===== src/rtl/branch_predictor_pkg.sv =====
// Shared types and PC slicing helpers for the branch predictor.
package branch_predictor_pkg;

    // Default table size: 2^4 = 16 entries.
    localparam int IDX_BITS_DEF = 4;

    // 2-bit direction counter encodings.
    typedef enum logic [1:0] {
        SNT = 2'b00,
        WNT = 2'b01,
        WT  = 2'b10,
        ST  = 2'b11
    } ctr_t;

    // Table index of a PC: word address modulo the table size.
    function automatic logic [31:0] pc_idx(input logic [31:0] pc, input int idx_bits);
        return (pc >> 2) & ((32'd1 << idx_bits) - 32'd1);
    endfunction

    // Tag of a PC: all bits above the index.
    function automatic logic [31:0] pc_tag(input logic [31:0] pc, input int idx_bits);
        return pc >> (idx_bits + 2);
    endfunction

endpackage


===== src/rtl/branch_predictor_if.sv =====
// Fetch-lookup and execute-resolve signals between the pipeline and the predictor.
interface branch_predictor_if;

    logic [31:0] PCF;
    logic        PredTakenF;
    logic [31:0] PredTargetF;
    logic [31:0] PCE;
    logic [31:0] PCPlus4E;
    logic [31:0] PCTargetE;
    logic        BranchE;
    logic        JumpE;
    logic        PCSrcE;
    logic        PredTakenE;
    logic [31:0] PredTargetE;
    logic        ValidE;
    logic        StallE;
    logic        MispredictE;
    logic [31:0] RedirectPCE;
    logic [31:0] BrCount;
    logic [31:0] MissCount;

    // Pipeline side
    modport master (
        output PCF, PCE, PCPlus4E, PCTargetE, BranchE, JumpE, PCSrcE,
               PredTakenE, PredTargetE, ValidE, StallE,
        input  PredTakenF, PredTargetF, MispredictE, RedirectPCE, BrCount, MissCount
    );

    // Predictor side
    modport slave (
        input  PCF, PCE, PCPlus4E, PCTargetE, BranchE, JumpE, PCSrcE,
               PredTakenE, PredTargetE, ValidE, StallE,
        output PredTakenF, PredTargetF, MispredictE, RedirectPCE, BrCount, MissCount
    );

endinterface


===== src/rtl/branch_predictor_sat_counter2.sv =====
// 2-bit saturating up/down counter with parallel load; resets to weak-not-taken.
module sat_counter2
    import branch_predictor_pkg::*;
(
    input  logic clk,
    input  logic rst,
    input  logic en,
    input  logic up,
    input  logic load,
    input  ctr_t load_val,
    output ctr_t q
);

    // Load wins over count; counting stops at either end.
    always_ff @(posedge clk) begin
        if (rst) begin
            q <= WNT;
        end else if (load) begin
            q <= load_val;
        end else if (en) begin
            if (up && q != ST) begin
                q <= ctr_t'(q + 2'd1);
            end else if (!up && q != SNT) begin
                q <= ctr_t'(q - 2'd1);
            end
        end
    end

endmodule


===== src/rtl/branch_predictor.sv =====
// Direct-mapped BHT + BTB: combinational fetch lookup, execute-stage
// mispredict detection, table training and saturating statistics.
module branch_predictor
    import branch_predictor_pkg::*;
#(
    parameter int IDX_BITS = IDX_BITS_DEF
) (
    input  logic                CLK,
    input  logic                RST,
    branch_predictor_if.slave   bp
);

    localparam int TAG_BITS = 30 - IDX_BITS;
    localparam int ENTRIES  = 1 << IDX_BITS;

    logic                valid  [ENTRIES];
    logic [TAG_BITS-1:0] tag_q  [ENTRIES];
    logic [31:0]         tgt_q  [ENTRIES];
    logic                jmp_q  [ENTRIES];
    ctr_t                ctr    [ENTRIES];

    logic [IDX_BITS-1:0] idx_f, idx_e;
    logic [TAG_BITS-1:0] tag_f, tag_e;
    logic                hit_f, hit_e;
    logic                ctl_e, upd_e, mis_e;
    logic [31:0]         redir_e;
    logic [ENTRIES-1:0]  wr, inv;
    logic [31:0]         br_count, miss_count;

    assign idx_f = IDX_BITS'(pc_idx(bp.PCF, IDX_BITS));
    assign tag_f = TAG_BITS'(pc_tag(bp.PCF, IDX_BITS));
    assign idx_e = IDX_BITS'(pc_idx(bp.PCE, IDX_BITS));
    assign tag_e = TAG_BITS'(pc_tag(bp.PCE, IDX_BITS));

    assign ctl_e = bp.BranchE | bp.JumpE;
    // A held instruction trains exactly once, on the cycle it leaves Execute.
    assign upd_e = bp.ValidE & ~bp.StallE;

    // Fetch lookup sees the stored (pre-update) entry; no same-cycle bypass.
    always_comb begin
        hit_f          = valid[idx_f] && (tag_q[idx_f] == tag_f);
        bp.PredTakenF  = hit_f && (jmp_q[idx_f] || ctr[idx_f][1]);
        bp.PredTargetF = bp.PredTakenF ? tgt_q[idx_f] : bp.PCF + 32'd4;
    end

    // Resolve: compare the carried prediction with the actual outcome.
    always_comb begin
        hit_e   = valid[idx_e] && (tag_q[idx_e] == tag_e);
        mis_e   = 1'b0;
        redir_e = bp.PCPlus4E;
        if (bp.ValidE) begin
            if (ctl_e && bp.PCSrcE) begin
                redir_e = bp.PCTargetE;
                mis_e   = !bp.PredTakenE || (bp.PredTargetE != bp.PCTargetE);
            end else begin
                // Not-taken branch, or a non-control op carrying a stale prediction.
                mis_e = bp.PredTakenE;
            end
        end
    end

    assign bp.MispredictE = mis_e;
    assign bp.RedirectPCE = redir_e;

    for (genvar gi = 0; gi < ENTRIES; gi++) begin : g_entry
        assign wr[gi]  = upd_e && ctl_e && (idx_e == IDX_BITS'(gi));
        assign inv[gi] = upd_e && !ctl_e && bp.PredTakenE && (idx_e == IDX_BITS'(gi));

        sat_counter2 u_ctr (
            .clk      (CLK),
            .rst      (RST),
            .en       (wr[gi] && hit_e),
            .up       (bp.PCSrcE),
            .load     (wr[gi] && !hit_e),
            .load_val (bp.PCSrcE ? WT : WNT),
            .q        (ctr[gi])
        );
    end

    // Entry valid bits: allocate on control-flow resolve, drop on stale alias.
    always_ff @(posedge CLK) begin
        if (RST) begin
            for (int i = 0; i < ENTRIES; i++) valid[i] <= 1'b0;
        end else begin
            for (int i = 0; i < ENTRIES; i++) begin
                if (wr[i]) begin
                    valid[i] <= 1'b1;
                end else if (inv[i]) begin
                    valid[i] <= 1'b0;
                end
            end
        end
    end

    // Entry payload: tag/target/jump are refreshed on every resolve (hit or allocate).
    always_ff @(posedge CLK) begin
        for (int i = 0; i < ENTRIES; i++) begin
            if (wr[i]) begin
                tag_q[i] <= tag_e;
                tgt_q[i] <= bp.PCTargetE;
                jmp_q[i] <= bp.JumpE;
            end
        end
    end

    // Statistics counters, sticking at all-ones.
    always_ff @(posedge CLK) begin
        if (RST) begin
            br_count   <= '0;
            miss_count <= '0;
        end else if (upd_e) begin
            if (ctl_e && br_count != 32'hFFFF_FFFF) br_count <= br_count + 32'd1;
            if (mis_e && miss_count != 32'hFFFF_FFFF) miss_count <= miss_count + 32'd1;
        end
    end

    assign bp.BrCount   = br_count;
    assign bp.MissCount = miss_count;

endmodule


===== src/flat_wrapper.sv =====
// flat-port wrapper written by rule: the top's interface ports become plain ports
module branch_predictor_flat import branch_predictor_pkg::*;
#(
    parameter int IDX_BITS = IDX_BITS_DEF
)
  (CLK, RST, bp_PCF, bp_PCE, bp_PCPlus4E, bp_PCTargetE, bp_BranchE, bp_JumpE, bp_PCSrcE, bp_PredTakenE, bp_PredTargetE, bp_ValidE, bp_StallE, bp_PredTakenF, bp_PredTargetF, bp_MispredictE, bp_RedirectPCE, bp_BrCount, bp_MissCount);
  branch_predictor_if bp_i ();
  input  logic CLK;
  input  logic RST;
  input wire logic [$bits(bp_i.PCF)-1:0] bp_PCF;
  input wire logic [$bits(bp_i.PCE)-1:0] bp_PCE;
  input wire logic [$bits(bp_i.PCPlus4E)-1:0] bp_PCPlus4E;
  input wire logic [$bits(bp_i.PCTargetE)-1:0] bp_PCTargetE;
  input wire logic [$bits(bp_i.BranchE)-1:0] bp_BranchE;
  input wire logic [$bits(bp_i.JumpE)-1:0] bp_JumpE;
  input wire logic [$bits(bp_i.PCSrcE)-1:0] bp_PCSrcE;
  input wire logic [$bits(bp_i.PredTakenE)-1:0] bp_PredTakenE;
  input wire logic [$bits(bp_i.PredTargetE)-1:0] bp_PredTargetE;
  input wire logic [$bits(bp_i.ValidE)-1:0] bp_ValidE;
  input wire logic [$bits(bp_i.StallE)-1:0] bp_StallE;
  output wire logic [$bits(bp_i.PredTakenF)-1:0] bp_PredTakenF;
  output wire logic [$bits(bp_i.PredTargetF)-1:0] bp_PredTargetF;
  output wire logic [$bits(bp_i.MispredictE)-1:0] bp_MispredictE;
  output wire logic [$bits(bp_i.RedirectPCE)-1:0] bp_RedirectPCE;
  output wire logic [$bits(bp_i.BrCount)-1:0] bp_BrCount;
  output wire logic [$bits(bp_i.MissCount)-1:0] bp_MissCount;
  assign bp_i.PCF = bp_PCF;
  assign bp_i.PCE = bp_PCE;
  assign bp_i.PCPlus4E = bp_PCPlus4E;
  assign bp_i.PCTargetE = bp_PCTargetE;
  assign bp_i.BranchE = bp_BranchE;
  assign bp_i.JumpE = bp_JumpE;
  assign bp_i.PCSrcE = bp_PCSrcE;
  assign bp_i.PredTakenE = bp_PredTakenE;
  assign bp_i.PredTargetE = bp_PredTargetE;
  assign bp_i.ValidE = bp_ValidE;
  assign bp_i.StallE = bp_StallE;
  assign bp_PredTakenF = bp_i.PredTakenF;
  assign bp_PredTargetF = bp_i.PredTargetF;
  assign bp_MispredictE = bp_i.MispredictE;
  assign bp_RedirectPCE = bp_i.RedirectPCE;
  assign bp_BrCount = bp_i.BrCount;
  assign bp_MissCount = bp_i.MissCount;
  branch_predictor #(.IDX_BITS(IDX_BITS)) u_core (.CLK(CLK), .RST(RST), .bp(bp_i));
endmodule

===== config.mk =====
export PLATFORM = asap7
export DESIGN_NAME = branch_predictor_flat
export DESIGN_NICKNAME = d
export VERILOG_FILES = /design/src/rtl/branch_predictor_pkg.sv /design/src/rtl/branch_predictor_if.sv /design/src/rtl/branch_predictor_sat_counter2.sv /design/src/rtl/branch_predictor.sv /design/src/flat_wrapper.sv
export SDC_FILE = /design/constraint.sdc
export NUM_CORES = 2
export LEC_CHECK = 0
export BUFFER_PORTS_ARGS = -buffer_cell BUFx2_ASAP7_75t_R
export CORE_MARGIN = 1.2
export CORE_UTILIZATION = 50
export CORNER = BC
export DETAILED_ROUTE_END_ITERATION = 16
export HOLD_SLACK_MARGIN = 8.0
export PLACE_DENSITY_LB_ADDON = 0.25
export SYNTH_ARGS = -nofsm -noshare
export SYNTH_HDL_FRONTEND = slang
export SYNTH_HIERARCHICAL = 1
export SYNTH_MINIMUM_KEEP_SIZE = 0
export SYNTH_SLANG_ARGS = --single-unit

===== constraint.sdc =====
# times in ps, capacitances in fF
create_clock -name CLK -period 500 [get_ports CLK]
set_input_delay 75 -clock CLK [delete_from_list [all_inputs] [get_ports CLK]]
set_output_delay 75 -clock CLK [all_outputs]
set_load 2 [all_outputs]

==> impl_metrics.csv <==
group,metric,value,unit
min_path,whs_endpoint,"u_core/bp.BrCount[8]$_SDFFE_PP0P_",
yosys,syn_area,817.5,um^2
worst_setup_path,reg2reg_from,"u_core/tag_q[7][25]$_DFFE_PP_",
yosys,ys_types,51,
yosys,synth_compound_area_frac,0.2772,
worst_setup_path,crit_slowest_cell,"OA211x2",
yosys,synthArstFlopShare,0,
routing,wl,23960,um
cells_and_area,nets,6797,
routing,routed_via_density,8.818,
cells_and_area,final_core_util,0.5290,
power_and_ir_drop,switching_share,0.2823,
clock_network,cts-root-buf,"BUFx8",
worst_setup_path,cpPeakStageDelay,57,ps
place,gp_congestion,0.6204,
die,die-width,42.84,um
die,fp-row-count,149,
min_path,min_path_cells,3,
sta,fin_ws,-7.983,ps
place,placed_area,830.0,um^2
routing,wl_m4,3355,um
routing,m2_length,8455,um
routing,routed.top_layer,"M7",
yosys,netlist.top_cell.by_area,"DFFHQNx1",
power_and_ir_drop,power_frac_clock,0.268,
worst_setup_path,reg2regPathDepth,14,
power_and_ir_drop,max-vdd-ir-drop,5.163,mV
routing,wl_m3,11350,um
die,initial_core_util,0.5031,
yosys,yosysTopAreaCellShare,0.3767,
die,core_area,0.001625,mm^2
power_and_ir_drop,intPower,6.906,mW
clock_network,cts_tree,"done",
die,die_h,42.84,um
grt,grt_max_degree,70,
power_and_ir_drop,p_per_area,11190,mW/mm^2
cells_and_area,nFillCells,8286,
grt,grt_pass1_wl,33520,um
sta,slew_headroom,0.2970,
grt,grtUsageTotal,0.1486,
sta,fin_crit,508.0,ps
grt,grt_pass1_vias,52870,
yosys,synth_seq_cells,1056,
clock_network,cts_buffers,55,
yosys,synth_fa_ha_area_frac,0,
power_and_ir_drop,seqPwrFrac,0.489,
sta,grt_setup_unrepaired,"no",
worst_setup_path,cp.arrival,433,ps
worst_setup_path,cp_cell_sequence,"BUFx3 > BUFx6f > OA211x2 > OR3x1 > AND4x1 > AO221x1 > OR5x1 > OR4x1 > OR3x2 > BUFx6f > AO21x2 > BUFx2",
power_and_ir_drop,p_leak,548.0,nW
routing,drc,0,
sta,max_freq,1969,MHz
power_and_ir_drop,p_comb_frac,0.244,
power_and_ir_drop,p_sw,2.716,mW
yosys,ys_warn_count,49,
yosys,synth_top_cells_by_area,"DFFHQNx1 38%, AO21x1 13%, NOR2x1 7.0%",
worst_setup_path,crit_required,425,ps
min_path,worstHoldStart,"RST",
cells_and_area,n_antenna_cell,0,
clock_network,clk_pin_slew,16,ps
place,dp.cells,6922,
cells_and_area,layout.cells.non_filler,7046,
yosys,synth_comb_area_leader,"compound AO/OA/AOI/OAI gates",
yosys,syn_nets,6799,
routing,wire_per_inst,3.400,um
outcome,outcome,"finished with violations",
die,die_area,0.001835,mm^2
sta,slew_violations,0,
sta,skew,11.08,ps
sta,whs,18.33,ps
worst_setup_path,ff2ff_setup_slack,130,ps
worst_setup_path,cpLargestDelayFamily,"simple AND/OR/NAND/NOR gates",
place,hpwl,15590,um
routing,dr.pass1.iters,4,
worst_setup_path,path_class,"in -> out",
clock_network,cts_sinks,1056,
cells_and_area,final_area,859.7,um^2
worst_setup_path,reg2reg_to,"u_core/g_entry[10].u_ctr/q[1]$_SDFFE_PP0P_",
worst_setup_path,end_kind,"output pin",
routing,vias,62130,
place,port_buffers,295,
min_path,hold_path.class,"in -> reg",
clock_network,clk_latency,91,ps
yosys,ys_seq_area_frac,0.3767,
yosys,synthCells,6631,
grt,grt-ovfl-total,0,
run,cap_violations,0,
routing,antenna_left,0,
die,ios,298,
sta,hold_violations,0,
worst_setup_path,crit_buf_inv,4,
cells_and_area,area_growth,5.160,%
sta,finalCritPeriodShare,1.016,
outcome,violations,"setup timing",
yosys,synthXorXnorAreaFrac,0.02124,
routing,drt_iter0_markers,1727,
worst_setup_path,path_common_cell,"BUFx6f",
cells_and_area,drive_above_1_share,0.3140,
clock_network,h-tree-depth,2,
yosys,avgSynthCellArea,0.1233,um^2
clock_network,clock_path_buffers,3,
sta,setup_violations,32,
power_and_ir_drop,power.total,9.623,mW
sta,worst_pin_slew,224.9,ps
worst_setup_path,path_max_fanout,46,
yosys,synth-simple-area-share,0.2375,
worst_setup_path,start_kind,"primary input",
yosys,synth_flop_cell,"DFFHQNx1",
[worst min-delay path: stages]
cell and delay [ps]:
BUFx2 10, BUFx2 24, AOI211x1 11
[power by group through the flow]
| stage | clock network (mW) | registers (mW) | logic (mW) |
|---|---|---|---|
| finish | 2.58 | 4.70 | 2.35 |
| global route | 2.66 | 4.73 | 2.43 |
| CTS | 2.58 | 4.70 | 2.31 |
| detailed placement | 0 | 4.80 | 2.30 |
| global placement | 0 | 4.80 | 2.28 |
| floorplan | 0 | 4.76 | 2.03 |
[layout make-up]
type / instances / area (um^2) / share of cell area
clock inverter: 14 / 2.799 / 0.003256
tap: 373 / 10.88 / 0.01265
inverter: 540 / 24.67 / 0.02870
multi-input combinational: 4417 / 439.4 / 0.5111
sequential: 1056 / 307.9 / 0.3582
timing repair buffer: 559 / 50.83 / 0.05912
clock buffer: 87 / 23.23 / 0.02702
[cells in the final DEF, fill, tap and decap left out, drive strengths merged]
master / netlist / final
XNOR2: 65 / 65
OA211: 367 / 367
AO22: 16 / 16
AO221: 54 / 54
INV: 540 / 550
AO211: 1 / 1
XOR2: 43 / 43
BUF: 618 / 646
NOR3: 6 / 6
AO31: 12 / 12
OAI22: 23 / 23
AO222: 8 / 8
NOR2: 656 / 656
OR2: 35 / 35
DFFHQN: 1056 / 1056
OA22: 52 / 52
OA33: 4 / 4
AOI211: 36 / 36
CKINVDC: 0 / 4
AOI221: 6 / 6
AOI21: 44 / 44
OA221: 2 / 2
AND5: 12 / 12
NAND2: 400 / 400
OA31: 1 / 1
OR3: 162 / 162
AND3: 163 / 163
OA21: 122 / 122
OA222: 79 / 79
AOI22: 10 / 10
AND2: 556 / 556
AO21: 1230 / 1230
NAND3: 3 / 3
OR4: 77 / 77
OAI21: 70 / 70
OR5: 16 / 16
AO32: 6 / 6
AND4: 80 / 80
[registers in the layout, summed over array words and instances, names as in the netlist]
signal and cells:
u_core/valid 16, u_core/bp.BrCount 32, u_core/g_entry.u_ctr/q 32, u_core/jmp_q 16, u_core/tag_q 416, u_core/bp.MissCount 32, u_core/tgt_q 512
[kinds of logic after synthesis]
logic type / count (synthesis)
AND/OR/NAND/NOR: 2166
AO/OA/AOI/OAI: 2143
buffers and inverters: 1158
flip-flops: 1056
XOR/XNOR: 108
[synthesized netlist by cell type (77+ instances only)]
master and instances:
OR4x1 77, AND2x2 555, AO21x1 1208, BUFx2 573, AND4x1 79, NAND2x1 399
DFFHQNx1 1056, OR3x1 161, OA222x2 79, OA21x2 122, AND3x1 163, INVx1 505
NOR2x1 655, OA211x2 367
[per-stage QoR]
step | TNS [ps] | setup WS [ps]
after floorplan | 0 | 78.67
after global placement | 0 | 0.08232
after detailed placement | -0.09334 | -0.09334
after CTS | 0 | 0.04902
after global routing | 0 | 1.421
final | -189.6 | -7.983
[routing by layer]
metal | track usage | up-vias
M6 | 0.001238 | 2
M2 | 0.3407 | 34230
M4 | 0.04858 | 466
M1 | - | 22570
M7 | 0.0007790 | -
M3 | 0.3017 | 4849
M5 | 0.03157 | 14
[worst max path at each step]
stage | start | to | slack, ps | cells past startpoint
final | bp_PCF[2] | bp_PredTargetF[26] | -8 | 12
after global routing | bp_PCF[2] | bp_PredTargetF[26] | 1 | 12
after CTS | bp_PCF[3] | bp_PredTargetF[26] | 0.05 | 13
after detailed placement | bp_PCF[3] | bp_PredTargetF[26] | -0.09 | 14
after global placement | bp_PCF[3] | bp_PredTargetF[29] | 0.08 | 14
after floorplan | bp_PCF[2] | bp_PredTargetF[31] | 79 | 11
[what timing repair did]
action,CTS,global route
cloned,0,5
hold endpoints to repair,16,0
setup endpoints to repair,5,31
gates resized for setup,1,38
setup buffers,0,13
pin swaps,0,10
hold buffers,5,0
No activity file was read; power rests on OpenSTA's default activity.
